**src/rtl/fix_session_tx_arbiter_if.sv**
```systemverilog
// Bundle of the per-session TX request signals and the shared TX FIFO
// write path around fix_session_tx_arbiter.
//
//   req_i, connected_i, byte_i, byte_valid_i, eom_i : session -> arbiter
//   tx_ready_i                                      : FIFO    -> arbiter
//   gnt_o, byte_ready_o                             : arbiter -> session
//   send_message_valid_o, message_o, message_last_o,
//   message_host_o, abort_o, abort_host_o           : arbiter -> FIFO
//
// modport master : the session/FIFO side that drives requests and ready.
// modport slave  : the arbiter itself.
interface fix_session_tx_arbiter_if #(
    parameter int NUM_SESS = 4,
    parameter int DATA_W   = 8
);
    localparam int HW = $clog2(NUM_SESS);

    logic [NUM_SESS-1:0]        req_i;
    logic [NUM_SESS-1:0]        connected_i;
    logic [NUM_SESS*DATA_W-1:0] byte_i;
    logic [NUM_SESS-1:0]        byte_valid_i;
    logic [NUM_SESS-1:0]        eom_i;
    logic                       tx_ready_i;
    logic [NUM_SESS-1:0]        gnt_o;
    logic [NUM_SESS-1:0]        byte_ready_o;
    logic                       send_message_valid_o;
    logic [DATA_W-1:0]          message_o;
    logic                       message_last_o;
    logic [HW-1:0]              message_host_o;
    logic                       abort_o;
    logic [HW-1:0]              abort_host_o;

    modport master (
        output req_i, connected_i, byte_i, byte_valid_i, eom_i, tx_ready_i,
        input  gnt_o, byte_ready_o, send_message_valid_o, message_o,
               message_last_o, message_host_o, abort_o, abort_host_o
    );

    modport slave (
        input  req_i, connected_i, byte_i, byte_valid_i, eom_i, tx_ready_i,
        output gnt_o, byte_ready_o, send_message_valid_o, message_o,
               message_last_o, message_host_o, abort_o, abort_host_o
    );
endinterface

```
**src/rtl/fix_session_tx_arbiter.sv**
```systemverilog
// Shares the single byte-wide outbound path to the TOE TX FIFO among
// NUM_SESS sessions. Round-robin grants whole messages, holds the grant
// until end-of-message, ignores sessions without a live connection, and
// aborts the granted message on a stall timeout or host disconnect.
//
// Ports:
//   clk  : rising-edge clock
//   rst  : asynchronous reset, active-low
//   bus  : fix_session_tx_arbiter_if.slave (session requests/bytes in,
//          grant/byte_ready out, FIFO write stream and abort out)
module fix_session_tx_arbiter #(
    parameter int NUM_SESS    = 4,
    parameter int DATA_W      = 8,
    parameter int STALL_LIMIT = 256
) (
    input  logic                    clk,
    input  logic                    rst,
    fix_session_tx_arbiter_if.slave bus
);
    localparam int HW = $clog2(NUM_SESS);
    localparam int CW = $clog2(STALL_LIMIT);

    localparam logic [1:0] ST_IDLE  = 2'd0;
    localparam logic [1:0] ST_XFER  = 2'd1;
    localparam logic [1:0] ST_ABORT = 2'd2;

    localparam logic [CW-1:0] STALL_MAX = CW'(STALL_LIMIT - 1);

    logic [1:0]          state_q, state_d;
    logic [NUM_SESS-1:0] gnt_q, gnt_d;
    logic [HW-1:0]       gidx_q, gidx_d;
    logic [HW-1:0]       ptr_q, ptr_d;
    logic [CW-1:0]       stall_q, stall_d;
    logic                vld_q, vld_d;
    logic [DATA_W-1:0]   msg_q, msg_d;
    logic                last_q, last_d;
    logic [HW-1:0]       host_q, host_d;
    logic                abort_q, abort_d;
    logic [HW-1:0]       abort_host_q, abort_host_d;

    logic [NUM_SESS-1:0] elig;
    logic                win_found;
    logic [HW-1:0]       win_idx;
    logic [HW-1:0]       cand;
    logic                hs;
    logic [NUM_SESS-1:0] byte_ready;
    logic [DATA_W-1:0]   sess_byte [NUM_SESS];

    assign elig = bus.req_i & bus.connected_i;

    always_comb begin
        for (int s = 0; s < NUM_SESS; s++) begin
            sess_byte[s] = bus.byte_i[s*DATA_W +: DATA_W];
        end
    end

    // Round-robin search starts just after the last winner and wraps, so
    // the last winner has lowest priority next time.
    always_comb begin
        win_found = 1'b0;
        win_idx   = ptr_q;
        cand      = ptr_q;
        for (int i = 1; i <= NUM_SESS; i++) begin
            cand = HW'((int'(ptr_q) + i) % NUM_SESS);
            if (!win_found && elig[cand]) begin
                win_found = 1'b1;
                win_idx   = cand;
            end
        end
    end

    // gnt_q is only non-zero in XFER, so no byte is ever accepted in
    // IDLE or ABORT. A disconnected host can never handshake.
    assign hs = gnt_q[gidx_q] & bus.byte_valid_i[gidx_q] & bus.tx_ready_i
              & bus.connected_i[gidx_q];

    always_comb begin
        byte_ready = '0;
        if (hs) begin
            byte_ready[gidx_q] = 1'b1;
        end
    end

    always_comb begin
        state_d      = state_q;
        gnt_d        = gnt_q;
        gidx_d       = gidx_q;
        ptr_d        = ptr_q;
        stall_d      = stall_q;
        vld_d        = 1'b0;
        msg_d        = msg_q;
        last_d       = last_q;
        host_d       = host_q;
        abort_d      = 1'b0;
        abort_host_d = abort_host_q;
        case (state_q)
            ST_IDLE: begin
                if (win_found) begin
                    state_d          = ST_XFER;
                    gnt_d            = '0;
                    gnt_d[win_idx]   = 1'b1;
                    gidx_d           = win_idx;
                    ptr_d            = win_idx;
                    stall_d          = '0;
                end
            end
            ST_XFER: begin
                // A handshake takes precedence over disconnect and stall
                // expiry, so a completing eom byte never turns into an abort.
                if (hs) begin
                    vld_d   = 1'b1;
                    msg_d   = sess_byte[gidx_q];
                    last_d  = bus.eom_i[gidx_q];
                    host_d  = gidx_q;
                    stall_d = '0;
                    if (bus.eom_i[gidx_q]) begin
                        state_d = ST_IDLE;
                        gnt_d   = '0;
                    end
                end else if (!bus.connected_i[gidx_q] || stall_q == STALL_MAX) begin
                    state_d      = ST_ABORT;
                    gnt_d        = '0;
                    abort_d      = 1'b1;
                    abort_host_d = gidx_q;
                    stall_d      = '0;
                end else begin
                    // Never reaches past STALL_MAX: that value aborts above.
                    stall_d = stall_q + 1'b1;
                end
            end
            ST_ABORT: begin
                state_d = ST_IDLE;
            end
            default: begin
                state_d = ST_IDLE;
                gnt_d   = '0;
            end
        endcase
    end

    always_ff @(posedge clk or negedge rst) begin
        if (!rst) begin
            state_q      <= ST_IDLE;
            gnt_q        <= '0;
            gidx_q       <= '0;
            ptr_q        <= HW'(NUM_SESS - 1);
            stall_q      <= '0;
            vld_q        <= 1'b0;
            msg_q        <= '0;
            last_q       <= 1'b0;
            host_q       <= '0;
            abort_q      <= 1'b0;
            abort_host_q <= '0;
        end else begin
            state_q      <= state_d;
            gnt_q        <= gnt_d;
            gidx_q       <= gidx_d;
            ptr_q        <= ptr_d;
            stall_q      <= stall_d;
            vld_q        <= vld_d;
            msg_q        <= msg_d;
            last_q       <= last_d;
            host_q       <= host_d;
            abort_q      <= abort_d;
            abort_host_q <= abort_host_d;
        end
    end

    assign bus.gnt_o                = gnt_q;
    assign bus.byte_ready_o         = byte_ready;
    assign bus.send_message_valid_o = vld_q;
    assign bus.message_o            = msg_q;
    assign bus.message_last_o       = last_q;
    assign bus.message_host_o       = host_q;
    assign bus.abort_o              = abort_q;
    assign bus.abort_host_o         = abort_host_q;
endmodule

```
**src/flat_wrapper.sv**
```systemverilog
// flat-port wrapper written by rule: the top's interface ports become plain ports
module fix_session_tx_arbiter_flat 
#(
    parameter int NUM_SESS    = 4,
    parameter int DATA_W      = 8,
    parameter int STALL_LIMIT = 256
)
  (clk, rst, bus_req_i, bus_connected_i, bus_byte_i, bus_byte_valid_i, bus_eom_i, bus_tx_ready_i, bus_gnt_o, bus_byte_ready_o, bus_send_message_valid_o, bus_message_o, bus_message_last_o, bus_message_host_o, bus_abort_o, bus_abort_host_o);
  fix_session_tx_arbiter_if #(.NUM_SESS(NUM_SESS), .DATA_W(DATA_W)) bus_i ();
  input  logic clk;
  input  logic rst;
  input wire logic [$bits(bus_i.req_i)-1:0] bus_req_i;
  input wire logic [$bits(bus_i.connected_i)-1:0] bus_connected_i;
  input wire logic [$bits(bus_i.byte_i)-1:0] bus_byte_i;
  input wire logic [$bits(bus_i.byte_valid_i)-1:0] bus_byte_valid_i;
  input wire logic [$bits(bus_i.eom_i)-1:0] bus_eom_i;
  input wire logic [$bits(bus_i.tx_ready_i)-1:0] bus_tx_ready_i;
  output wire logic [$bits(bus_i.gnt_o)-1:0] bus_gnt_o;
  output wire logic [$bits(bus_i.byte_ready_o)-1:0] bus_byte_ready_o;
  output wire logic [$bits(bus_i.send_message_valid_o)-1:0] bus_send_message_valid_o;
  output wire logic [$bits(bus_i.message_o)-1:0] bus_message_o;
  output wire logic [$bits(bus_i.message_last_o)-1:0] bus_message_last_o;
  output wire logic [$bits(bus_i.message_host_o)-1:0] bus_message_host_o;
  output wire logic [$bits(bus_i.abort_o)-1:0] bus_abort_o;
  output wire logic [$bits(bus_i.abort_host_o)-1:0] bus_abort_host_o;
  assign bus_i.req_i = bus_req_i;
  assign bus_i.connected_i = bus_connected_i;
  assign bus_i.byte_i = bus_byte_i;
  assign bus_i.byte_valid_i = bus_byte_valid_i;
  assign bus_i.eom_i = bus_eom_i;
  assign bus_i.tx_ready_i = bus_tx_ready_i;
  assign bus_gnt_o = bus_i.gnt_o;
  assign bus_byte_ready_o = bus_i.byte_ready_o;
  assign bus_send_message_valid_o = bus_i.send_message_valid_o;
  assign bus_message_o = bus_i.message_o;
  assign bus_message_last_o = bus_i.message_last_o;
  assign bus_message_host_o = bus_i.message_host_o;
  assign bus_abort_o = bus_i.abort_o;
  assign bus_abort_host_o = bus_i.abort_host_o;
  fix_session_tx_arbiter #(.NUM_SESS(NUM_SESS), .DATA_W(DATA_W), .STALL_LIMIT(STALL_LIMIT)) u_core (.clk(clk), .rst(rst), .bus(bus_i));
endmodule
```
**config.mk**
```make
export PLATFORM = ihp-sg13g2
export DESIGN_NAME = fix_session_tx_arbiter_flat
export DESIGN_NICKNAME = d
export VERILOG_FILES = /design/src/rtl/fix_session_tx_arbiter_if.sv /design/src/rtl/fix_session_tx_arbiter.sv /design/src/flat_wrapper.sv
export SDC_FILE = /design/constraint.sdc
export NUM_CORES = 1
export LEC_CHECK = 0
export ABC_AREA = 0
export ABC_CLOCK_PERIOD_IN_PS = 1690
export BUFFER_PORTS_ARGS = -buffer_cell sg13g2_buf_2
export CORE_MARGIN = 20
export CORE_UTILIZATION = 45
export CTS_BUF_LIST = sg13g2_buf_8 sg13g2_buf_16
export DETAILED_ROUTE_END_ITERATION = 12
export HOLD_SLACK_MARGIN = 0.1
export PLACE_DENSITY = 0.81
export SYNTH_ARGS = -nofsm -noshare
export SYNTH_HDL_FRONTEND = slang
export SYNTH_SLANG_ARGS = --single-unit
export TNS_END_PERCENT = 30
```
**constraint.sdc**
```tcl
create_clock -name clk -period 1.69 [get_ports clk]
set_input_delay 0.0845 -clock clk [delete_from_list [all_inputs] [get_ports clk]]
set_output_delay 0.0845 -clock clk [all_outputs]
set_load 0.02 [all_outputs]
```
# --- Yosys cells after proc, flatten, opt, wreduce, memory -nomap -nowiden ---
# Index checks and enable logic that the tools add are counted.
# W data, S select, Z words.
totals:
  regBits: 33
  output_inout_bits: 23
  elab_cells: 107
classes:
  add_sub_neg: 5
  magnitude_cmp: 9
  eq_ne: 6
  muxes: 51
  bitwise: 7
  reduce_logical: 18
ops:
  columns: ["op", "n"]
  rows:
  - ["$mux W8", 5]
  - ["$mux W4", 5]
  - ["$mux W1", 19]
  - ["$lt A2 B3 Y1 const B", 6]
  - ["$bmux W1 S2", 8]
  - ["$bmux W8 S2", 1]
  - ["$mux W2", 8]
  - ["$pmux W8 S2", 1]
  - ["$pmux W4 S3", 1]
  - ["$add A8 B1 Y8 const B", 1]
  - ["$eq A8 B8 Y1 const B", 1]
  - ["$reduce_and A2 Y1", 3]
  - ["$reduce_and A3 Y1", 2]
  - ["$logic_and A1 B1 Y1", 5]
  - ["$add A2 B1 Y2 const B", 2]
  - ["$add A2 B2 Y2 const B", 2]
  - ["$and A4 B4 Y4", 1]
  - ["$demux W1 S2", 2]
  - ["$ge A2 B1 Y1 const B", 2]
  - ["$logic_not A1 Y1", 4]
  - ["$pmux W2 S2", 1]
  - ["$reduce_and A4 Y1", 1]
  - ["$and A1 B1 Y1", 3]
  - ["$ge A3 B3 Y1 const B", 1]
  - ["other kinds (10)", 11]

# --- Depth between registers and ports, before layout ---
# Gate-level depths: netlist of run 1.
depth:
  depth_word: 19
  mapped_depth: 7
  ltp_nobuf: 5

# --- Least setup slack after synthesis of run 1 ---
# Ideal clock, no wire load.
synth_timing:
  path_kind: "register -> register"
  start: "register u_core.gidx_q[1]"
  end: "register u_core.host_q[0], in the netlist u_core.bus.message_host_o[0]"
  setup_ns: 0.123
  arrival_ns: 1.108
  required_ns: 1.567
  slack_ns: 0.459
  path_stages_with_launch: 8
  path_buffers: 3
  synth_period_minus_slack_ns: 1.231
  cell_sequence: "dfrbpq_1 > buf_16 > mux4_1 > and4_1 > buf_8 > and2_2 > buf_8 > mux2_1"
synth_between:
  elab_chain_cells: 6
  word_cells_on_any_way: 10
  cone_classes: "6 x mux; 3 x bitwise; 1 x reduce/logical"
synth_lines:
  columns: ["item", "line", "source"]
  rows:
  - ["from (decl)", "fix_session_tx_arbiter.sv:31", "logic [HW-1:0] gidx_q, gidx_d;"]
  - ["from (signal assigned)", "fix_session_tx_arbiter.sv:157", "gidx_q <= gidx_d;"]
  - ["$bmux W1 S2", "fix_session_tx_arbiter.sv:74", "assign hs = gnt_q[gidx_q] & bus.byte_valid_i[gidx_q] & bus.tx_ready_i"]
  - ["$mux W1 (not written as such)", "fix_session_tx_arbiter.sv:74", null]
  - ["$and A1 B1 Y1 (2 in series)", "fix_session_tx_arbiter.sv:74", null]
  - ["$and A1 B1 Y1 (*)", "fix_session_tx_arbiter.sv:75", "& bus.connected_i[gidx_q];"]
  - ["$reduce_and A2 Y1 (no source line) (*)", null, null]
  - ["to (signal assigned)", "fix_session_tx_arbiter.sv:163", "host_q <= host_d;"]
  - ["to (decl)", "fix_session_tx_arbiter.sv:37", "logic [HW-1:0] host_q, host_d;"]
# Mark *: on every way between the ends. The rest lies on a longest branch, timed or not. The select of a mux whose other input is x is not followed.
# A chain may end at the register's enable or synchronous reset.

# --- Worst setup path after layout of run 1 ---
layout_timing:
  start: "register u_core.gidx_q[1]"
  end: "register u_core.gnt_q[0], in the netlist u_core.bus.gnt_o[0]"
layout_between:
  elab_chain_cells: 7
  word_cells_on_any_way: 18
  cone_classes: "2 x eq/ne; 10 x mux; 3 x bitwise; 3 x reduce/logical"
layout_lines:
  columns: ["item", "line", "source"]
  rows:
  - ["$bmux W1 S2", "fix_session_tx_arbiter.sv:74", null]
  - ["$mux W1 (not written as such)", "fix_session_tx_arbiter.sv:74", null]
  - ["$and A1 B1 Y1 (2 in series)", "fix_session_tx_arbiter.sv:74", null]
  - ["$and A1 B1 Y1", "fix_session_tx_arbiter.sv:75", null]
  - ["$ne A3 B3 Y1 (no source line), or another cell as far along", null, null]
  - ["$reduce_and A4 Y1 (no source line) / $pmux W4 S3 (equally long branches)", null, null]
  - ["to (signal assigned)", "fix_session_tx_arbiter.sv:156", "gnt_q <= gnt_d;"]
  - ["to (decl)", "fix_session_tx_arbiter.sv:30", "logic [NUM_SESS-1:0] gnt_q, gnt_d;"]
# Several ways; a longest one is shown, not always the timed one. The select of a mux whose other input is x is not followed.

==> results of run 1 <==
==> metal layers <==
layer	wire, µm	track usage, %	up-vias
Metal4	150	0.0880	0
Metal1	-	-	863
Metal3	3680	10.8	40
Metal2	3940	16.4	749
Metal5	0	0	-
==> power groups by stage <==
stage	sequential, µW	clock, µW	combinational, µW
finish	1490	633	1070
global route	1520	672	1140
CTS	1500	643	1070
detailed placement	1500	0	1060
global placement	1490	0	1040
floorplan	1540	0	776
==> how the worst max path moves through the flow <==
| stage | endpoint | slack [ns] | cells after the start |
|---|---|---|---|
| final | u_core.bus.gnt_o[0] | 0.24 | 6 |
| after global routing | u_core.bus.gnt_o[1] | 0.18 | 6 |
| after detailed placement | u_core.bus.gnt_o[0] | 0.25 | 6 |
| after global placement | u_core.bus.gnt_o[0] | 0.33 | 6 |
| after CTS | u_core.bus.gnt_o[0] | 0.25 | 6 |
| after floorplan | u_core.bus.message_host_o[0] | 0.46 | 7 |
==> through the flow <==
step | cells | util, % | total power, µW | instance area, µm² | hold WS (ns)
3_5_place_dp | 255 | 56.2 | 2570 | 4080 | 0.277
3_3_place_gp | 255 | 56.2 | 2540 | 4080 | 0.273
2_1_floorplan | 177 | - | 2310 | 3460 | 0.182
5_1_grt | 271 | 59.7 | 3330 | 4330 | 0.125
6_report | 271 | 59.7 | 3190 | 4330 | 0.124
4_1_cts | 271 | 59.7 | 3210 | 4330 | 0.117
==> sequential cells by signal (all words and copies together) (netlist names) <==
signal,flops
u_core.gidx_q,2
u_core.ptr_q,2
u_core.bus.abort_host_o,2
u_core.bus.message_o,8
u_core.state_q,2
u_core.stall_q,8
u_core.bus.gnt_o,4
u_core.bus.send_message_valid_o,1
u_core.bus.abort_o,1
u_core.bus.message_last_o,1
u_core.bus.message_host_o,2
==> synth_stat cells, drive strengths merged <==
cell type   n
nand4       2
nor2       15
inv        13
or3         1
nor4        5
a22oi       2
nand3       3
nor2b       2
and4        1
o21ai      15
nand2b      1
xnor2       7
mux2       14
a221oi      1
a21oi      13
nor3        9
and3        1
nand2       9
and2        5
nand3b      4
mux4       12
buf         9
dfrbpq     33
==> logic make-up after synthesis <==
logic type,Yosys count
simple gates,58
compound gates,31
flops,33
mux,26
xor+xnor,7
buf+inv,22
==> area by class of cell <==
| cell class | instances | area (µm²) |
|---|---|---|
| Sequential cell | 33 | 1620 |
| Multi-Input combinational cell | 122 | 1630 |
| Inverter | 13 | 70.8 |
| Clock inverter | 7 | 38.1 |
| Timing Repair Buffer | 87 | 766 |
| Clock buffer | 9 | 212 |
| Fill cell | 393 | 2930 |
==> worst max-delay path: cells and delay by family (launching register included) <==
kind,cells,cell delay [ns]
AOI/OAI and AO/OA,3,0.25
buffers and inverters,2,0.53
DFF,1,0.26
muxes,1,0.27
==> impl_metrics.env, run 1 <==
export IMPL_fmax_mhz=692
export IMPL_synth_comb_area_leader="multiplexers"
export IMPL_drc_errors=0
export IMPL_synth_distinct_cells=29
export IMPL_clk_pin_slew_ns=0.03
export IMPL_p_int_uw=2330
export IMPL_p_per_area_nw_per_um2=736
export IMPL_grt_pass1_vias=1691
export IMPL_power_clock_fraction_pct=19.8
export IMPL_syn_avg_cell_area_um2=19.6
export IMPL_num_antenna_cells=0
export IMPL_synth_cells=177
export IMPL_p_leak_uw=0.208
export IMPL_tns_ns=0
export IMPL_gr_total_overflow=0
export IMPL_cts_num_sinks=33
export IMPL_io_pins=74
export IMPL_status="finished clean"
export IMPL_grtUsageTotal_pct=6.66
export IMPL_cts_setup_buffers=0
export IMPL_taps=0
export IMPL_cp_data_required_time_ns=1.72
export IMPL_synthesis_nets=228
export IMPL_io_buffers=73
export IMPL_rr_startpoint="u_core.gidx_q[1]"
export IMPL_avgRoutedWirePerCell_um=28.7
export IMPL_synth_area_leaders="dfrbpq_1 (47%), mux4_1 (13%), mux2_1 (7.3%)"
export IMPL_setup_slack_ns=0.245
export IMPL_cts_inserted_buffers=9
export IMPL_comb_power_share_pct=33.4
export IMPL_cp_max_fo=8
export IMPL_ff2ff_path_depth=6
export IMPL_cts_buffer_depth=2
export IMPL_worst_setup_path_start_kind="flop"
export IMPL_reg2reg_to="u_core.bus.gnt_o[0]"
export IMPL_ys_seq_area_share_pct=46.7
export IMPL_swShare_pct=26.9
export IMPL_grt_max_degree=9
export IMPL_synth_warnings=1
export IMPL_clockRootBuffer="buf_8"
export IMPL_crit_slowest_cell="buf_1"
export IMPL_peakVddDrop_mv=4.12
export IMPL_hold_viol_final=0
export IMPL_yosysTopAreaCell="dfrbpq_1"
export IMPL_final_cell_mix="buf_2 (74), dfrbpq_1 (33), inv_1 (20)"
export IMPL_coreArea_um2=7260
export IMPL_area_growth_pct=25.1
export IMPL_ys_seq_elements=33
export IMPL_maxCapViolCount=0
export IMPL_grt_pass1_wl_um=11600
export IMPL_rows=22
export IMPL_power_switching_uw=858
export IMPL_viasPerCell=6.10
export IMPL_clk_latency_ns=0.17
export IMPL_rsz0062_at_grt="false"
export IMPL_fin_crit_ns=1.45
export IMPL_gp_congestion=0.519
export IMPL_fin_crit_sh_pct=85.5
export IMPL_dieArea_um2=16300
export IMPL_cts_resized=0
export IMPL_cts_tree="done"
export IMPL_synthSimpleGateAreaFrac_pct=15.2
export IMPL_num_vias=1652
export IMPL_syn_area_um2=3460
export IMPL_rrSetupSlack_ns=0.24
export IMPL_die_w_um=128
export IMPL_die_y_um=128
export IMPL_nets=317
export IMPL_htree_levels=3
export IMPL_crit_type="reg2reg"
export IMPL_power_share_sequential_pct=46.7
export IMPL_end_kind="flop"
export IMPL_cp_startpoint="u_core.gidx_q[1]"
export IMPL_pre_cts_slack_ns=0.255
export IMPL_critPathArrivalTime_ns=1.48
export IMPL_drive_gt1_share_pct=31.4
export IMPL_slew_headroom_pct=88.7
export IMPL_wl_um=7770
export IMPL_worst_pin_slew_ns=0.283
export IMPL_max_stage_delay_ns=0.29
export IMPL_postRouteAntennaNets=0
export IMPL_synth_area_mux_share_pct=20.5
export IMPL_drt_initial_drc_count=68
export IMPL_initial_utilization_pct=47.7
export IMPL_postCtsHoldBufs=0
export IMPL_drv_fanout=0
export IMPL_final_common_cell="buf_2"
export IMPL_dr_pass1_iters=4
export IMPL_fin_worst_skew_ns=0.00244
export IMPL_setup_violations_final=0
export IMPL_synth_compound_area_share_pct=8.38
export IMPL_yosys_area_share_xor_xnor_pct=2.93
export IMPL_yosysTopAreaCellShare_pct=46.7
export IMPL_crit_chain="buf_1 > buf_1 > mux4_1 > a21oi_1 > a21oi_1 > o21ai_1"
export IMPL_final_max_slew_viol_count=0
export IMPL_antenna_found_initial=0
export IMPL_hold_class="in2async"
export IMPL_dpl_hpwl_um=6500
No activity file was read; power rests on OpenSTA's default activity.
==> run 2: changes to the inputs <==
--- a/config.mk
+++ b/config.mk
@@ -7,13 +7,13 @@
 export LEC_CHECK = 0
 export ABC_AREA = 0
 export ABC_CLOCK_PERIOD_IN_PS = 1690
-export BUFFER_PORTS_ARGS = -buffer_cell sg13g2_buf_2
 export CORE_MARGIN = 20
-export CORE_UTILIZATION = 45
+export CORE_UTILIZATION = 30
 export CTS_BUF_LIST = sg13g2_buf_8 sg13g2_buf_16
 export DETAILED_ROUTE_END_ITERATION = 12
+export DONT_BUFFER_PORTS = 1
 export HOLD_SLACK_MARGIN = 0.1
-export PLACE_DENSITY = 0.81
+export PLACE_DENSITY = 0.52
 export SYNTH_ARGS = -nofsm -noshare
 export SYNTH_HDL_FRONTEND = slang
 export SYNTH_SLANG_ARGS = --single-unit
==> run 2 against run 1 <==
Effect of this change:
- die area grew 33%
- sequential power grew 7%
- critical endpoint is now u_core.stall_q[6]
- clock skew grew 0.0011 ns
- register-to-register slack is essentially flat
- sequential share of layout area grew 6.0 points
- largest cell class unchanged
==> impl_metrics.env, run 2 (synthesized netlist as in run 1, its figures left out) <==
export IMPL_status="finished clean"
export IMPL_drc_errors=0
export IMPL_cts_tree="done"
export IMPL_postCtsHoldBufs=1
export IMPL_hold_path_depth=2
export IMPL_final_max_slew_viol_count=0
export IMPL_maxCapViolCount=0
export IMPL_ff2ff_path_depth=6
export IMPL_worst_setup_path_start_kind="flop"
export IMPL_p_per_area_nw_per_um2=824
export IMPL_p_leak_uw=0.464
export IMPL_initial_utilization_pct=31.7
export IMPL_fin_cells=204
export IMPL_num_vias=1406
export IMPL_hp_start="bus_byte_i[18]"
export IMPL_clk_latency_ns=0.17
export IMPL_grt_pass1_vias=1396
export IMPL_cp_max_fo=8
export IMPL_hold_viol_final=0
export IMPL_utilization_pct=34.2
export IMPL_min_to="u_core.bus.message_o[2]"
export IMPL_fill_cells=708
export IMPL_critPathArrivalTime_ns=1.49
export IMPL_cp_data_required_time_ns=1.74
export IMPL_cts_buffer_depth=2
export IMPL_slew_headroom_pct=89.0
export IMPL_gr_total_overflow=0
export IMPL_tns_ns=0
export IMPL_clk_pin_slew_ns=0.03
export IMPL_viasPerCell=6.89
export IMPL_setup_violations_final=0
export IMPL_drive_gt1_share_pct=7.84
export IMPL_end_kind="flop"
export IMPL_postRouteAntennaNets=0
export IMPL_avgRoutedWirePerCell_um=37.9
export IMPL_fin_crit_sh_pct=85.6
export IMPL_rows=27
export IMPL_cts_resized=0
export IMPL_fin_worst_skew_ns=0.00351
export IMPL_dieArea_um2=21700
export IMPL_taps=0
export IMPL_cp_startpoint="u_core.gidx_q[1]"
export IMPL_cts_setup_buffers=0
export IMPL_clockRootBuffer="buf_8"
export IMPL_antenna_found_initial=0
export IMPL_htree_levels=3
export IMPL_wl_um=7730
export IMPL_drv_fanout=0
export IMPL_peakVddDrop_mv=6.61
export IMPL_gp_congestion=0.602
export IMPL_final_common_cell="dfrbpq_1"
export IMPL_numPlacedInstances=181
export IMPL_die_y_um=147
export IMPL_cts_inserted_buffers=9
export IMPL_worst_pin_slew_ns=0.275
export IMPL_hold_class="in2reg"
export IMPL_final_cell_mix="dfrbpq_1 (33), inv_1 (20), nor2_1 (15), o21ai_1 (15)"
export IMPL_grt_max_degree=34
export IMPL_cts_num_sinks=33
export IMPL_fin_crit_ns=1.45
export IMPL_rsz0062_at_grt="false"
export IMPL_area_growth_pct=7.75
export IMPL_io_pins=74
export IMPL_drt_initial_drc_count=70
export IMPL_rrSetupSlack_ns=0.24
export IMPL_grt_pass1_wl_um=10800
export IMPL_grtUsageTotal_pct=4.79
export IMPL_crit_type="reg2reg"
export IMPL_dpl_hpwl_um=5860
export IMPL_rr_startpoint="u_core.gidx_q[1]"
export IMPL_dr_pass1_iters=4
export IMPL_die_w_um=147
export IMPL_num_antenna_cells=0
export IMPL_coreArea_um2=10900
export IMPL_reg2reg_to="u_core.stall_q[6]"
export IMPL_io_buffers=0
export IMPL_nets=250
export IMPL_fmax_mhz=691
run 2: cell types whose count changed in the layout (fill, tap and decap cells not counted), sizes merged:
| cell | delta |
|---|---|
| buf | -68 |
| dlygate4sd3 | +1 |
run 2: how the worst max path moves through the flow:
| stage | end | slack (ns) | cells after the start |
|---|---|---|---|
| finish | u_core.stall_q[6] | 0.24 | 6 |
| global route | u_core.stall_q[3] | 0.16 | 6 |
| CTS | u_core.stall_q[6] | 0.25 | 6 |
| detailed placement | u_core.stall_q[7] | 0.25 | 6 |
| global placement | u_core.stall_q[3] | 0.30 | 6 |
| floorplan | u_core.bus.message_host_o[0] | 0.46 | 7 |
run 2: layout make-up:
class / count / area (µm²) / share of cell area, %
clock buffers: 9 / 212 / 5.69
clock inverters: 7 / 38.1 / 1.02
flip-flops and latches: 33 / 1620 / 43.3
inverters: 13 / 70.8 / 1.90
repair buffers: 20 / 163 / 4.38
multi-input cells: 122 / 1630 / 43.7
run 2: worst max-delay path: stages (launching register included):
cell and delay, ns:
dfrbpq_1 0.31, mux4_1 0.32, and4_1 0.14, buf_1 0.14, nor4_1 0.19, nor2b_2 0.14
nor2_1 0.09
run 2: routing by layer:
layer | up-vias | routed length (µm) | track usage [%]
Metal1 | 734 | - | -
Metal2 | 642 | 3650 | 11.1
Metal3 | 30 | 3970 | 8.33
Metal4 | 0 | 120 | 0
Metal5 | - | 0 | 0
run 2: stage by stage:
step	setup slack, ns	hold slack (ns)	area (µm²)	total power [µW]
finish	0.244	0.192	3730	3070
CTS	0.250	0.183	3690	3100
global placement	0.300	0.208	3420	2440
floorplan	0.459	0.182	3460	2310
detailed placement	0.249	0.209	3420	2430
global route	0.164	0.184	3730	3220
run 2: power by group:
part / total [µW] / switching, µW / internal [µW]
combinational: 832 / 371 / 461
clock: 643 / 240 / 403
sequential: 1600 / 221 / 1380
total: 3070 / 832 / 2240
==> run 3: changes to the inputs <==
==> constraint.sdc (replaced) <==
create_clock -name clk -period 1.69 [get_ports clk]
set_input_delay 0.0845 -clock clk [delete_from_list [all_inputs] [get_ports clk]]
set_output_delay 0.0845 -clock clk [all_outputs]
set_load 0.05 [all_outputs]
==> run 3 against run 2 <==
Effect of this change:
- design area increased by 1.7%
- via count decreased by 1.1%
- total power increased by 4.8%
- clock skew increased by 0.0017 ns
- setup slack improved by 0.0066 ns
- flip-flop and latch count unchanged
- critical path type unchanged
- largest power group unchanged
==> impl_metrics.env, run 3 (synthesized netlist as in run 1, its figures left out) <==
export IMPL_cp_startpoint="u_core.gidx_q[1]"
export IMPL_clockRootBuffer="buf_8"
export IMPL_cp_max_fo=8
export IMPL_setup_violations_final=0
export IMPL_fmax_mhz=695
export IMPL_hold_path_depth=2
export IMPL_cts_inserted_buffers=9
export IMPL_drv_fanout=0
export IMPL_drc_errors=0
export IMPL_final_cell_mix="dfrbpq_1 (33), inv_1 (20), buf_1 (17)"
export IMPL_grt_pass1_wl_um=10900
export IMPL_taps=0
export IMPL_htree_levels=3
export IMPL_p_leak_uw=0.467
export IMPL_antenna_found_initial=0
export IMPL_dr_pass1_iters=4
export IMPL_worst_setup_path_start_kind="flop"
export IMPL_cts_buffer_depth=2
export IMPL_nets=253
export IMPL_rows=27
export IMPL_crit_type="reg2reg"
export IMPL_fin_worst_skew_ns=0.00524
export IMPL_fin_crit_ns=1.44
export IMPL_worst_pin_slew_ns=0.287
export IMPL_gr_total_overflow=0
export IMPL_dpl_hpwl_um=6020
export IMPL_fin_crit_sh_pct=85.2
export IMPL_io_buffers=0
export IMPL_grt_pass1_vias=1443
export IMPL_area_growth_pct=9.53
export IMPL_slew_headroom_pct=88.6
export IMPL_final_common_cell="dfrbpq_1"
export IMPL_status="finished clean"
export IMPL_grtUsageTotal_pct=4.85
export IMPL_dieArea_um2=21700
export IMPL_clk_latency_ns=0.17
export IMPL_num_vias=1391
export IMPL_peakVddDrop_mv=10.0
export IMPL_multi_input_area_um2=1630
export IMPL_avgRoutedWirePerCell_um=37.2
export IMPL_maxCapViolCount=0
export IMPL_critPathArrivalTime_ns=1.49
export IMPL_seqCellArea_um2=1620
export IMPL_rsz0062_at_grt="false"
export IMPL_cts_tree="done"
export IMPL_p_per_area_nw_per_um2=850
export IMPL_wl_um=7710
export IMPL_final_max_slew_viol_count=0
export IMPL_fill_cells=686
export IMPL_endpoint="u_core.stall_q[2]"
export IMPL_tns_ns=0
export IMPL_cts_setup_buffers=0
export IMPL_grt_max_degree=34
export IMPL_totalPowerFinal_uw=3220
export IMPL_initial_utilization_pct=31.7
export IMPL_rr_startpoint="u_core.gidx_q[1]"
export IMPL_reg2reg_to="u_core.stall_q[2]"
export IMPL_viasPerCell=6.72
export IMPL_clk_pin_slew_ns=0.03
export IMPL_gp_congestion=0.595
export IMPL_cp_data_required_time_ns=1.74
export IMPL_die_w_um=147
export IMPL_drive_gt1_share_pct=7.73
export IMPL_postRouteAntennaNets=0
export IMPL_hold_viol_final=0
export IMPL_hold_class="in2reg"
export IMPL_cts_num_sinks=33
export IMPL_rrSetupSlack_ns=0.25
export IMPL_coreArea_um2=10900
export IMPL_drt_initial_drc_count=59
export IMPL_end_kind="flop"
export IMPL_ff2ff_path_depth=6
export IMPL_num_antenna_cells=0
export IMPL_die_y_um=147
export IMPL_io_pins=74
-- run 3: metal layers --
layer	global-route usage, %	up-vias	wire [µm]
Metal5	0	-	0
Metal2	11.1	643	3700
Metal3	8.55	15	3900
Metal4	0	0	108
Metal1	-	733	-
-- run 3: how the worst min path moves through the flow --
stage | start | endpoint | slack (ns)
global route | bus_byte_i[23] | u_core.bus.message_o[7] | 0.19
floorplan | rst | u_core.bus.abort_host_o[0] | 0.18
detailed placement | rst | u_core.stall_q[4] | 0.21
finish | bus_byte_i[23] | u_core.bus.message_o[7] | 0.19
global placement | rst | u_core.stall_q[4] | 0.21
CTS | bus_byte_i[23] | u_core.bus.message_o[7] | 0.18
-- run 3: final cells by class --
cell class	count	share of cell area, %
Inverter	13	1.87
Multi-Input combinational cell	122	43.0
Timing Repair Buffer	23	5.93
Clock buffer	9	5.60
Clock inverter	7	1.00
Sequential cell	33	42.6
-- run 3: worst max-delay path, cell delays in order (launching register included) --
cell      delay, ns
dfrbpq_1       0.32
mux4_1         0.31
and4_1         0.13
buf_1          0.14
nor4_1         0.19
nor2b_2        0.14
nor2_1         0.08
-- run 3: per-stage QoR --
step | worst slack [ns] | instance area, µm² | hold slack, ns | util, % | cells
5_1_grt | 0.112 | 3790 | 0.186 | 34.7 | 207
6_report | 0.250 | 3790 | 0.189 | 34.7 | 207
3_5_place_dp | 0.226 | 3490 | 0.210 | 32.0 | 185
4_1_cts | 0.218 | 3760 | 0.182 | 34.4 | 202
3_3_place_gp | 0.289 | 3490 | 0.211 | 32.0 | 185
2_1_floorplan | 0.364 | 3460 | 0.182 | - | 177
-- run 3: timing repair --
action | in CTS | in global routing
resized for setup | 0 | 0
endpoints found under the setup margin | 0 | 0
endpoints found under the hold margin | 33 | 0
hold buffers | 1 | 0
-- run 3: report_power, final --
group	switching, µW	internal [µW]	total (µW)
logic	429	470	899
clock network	232	402	635
registers	310	1380	1690
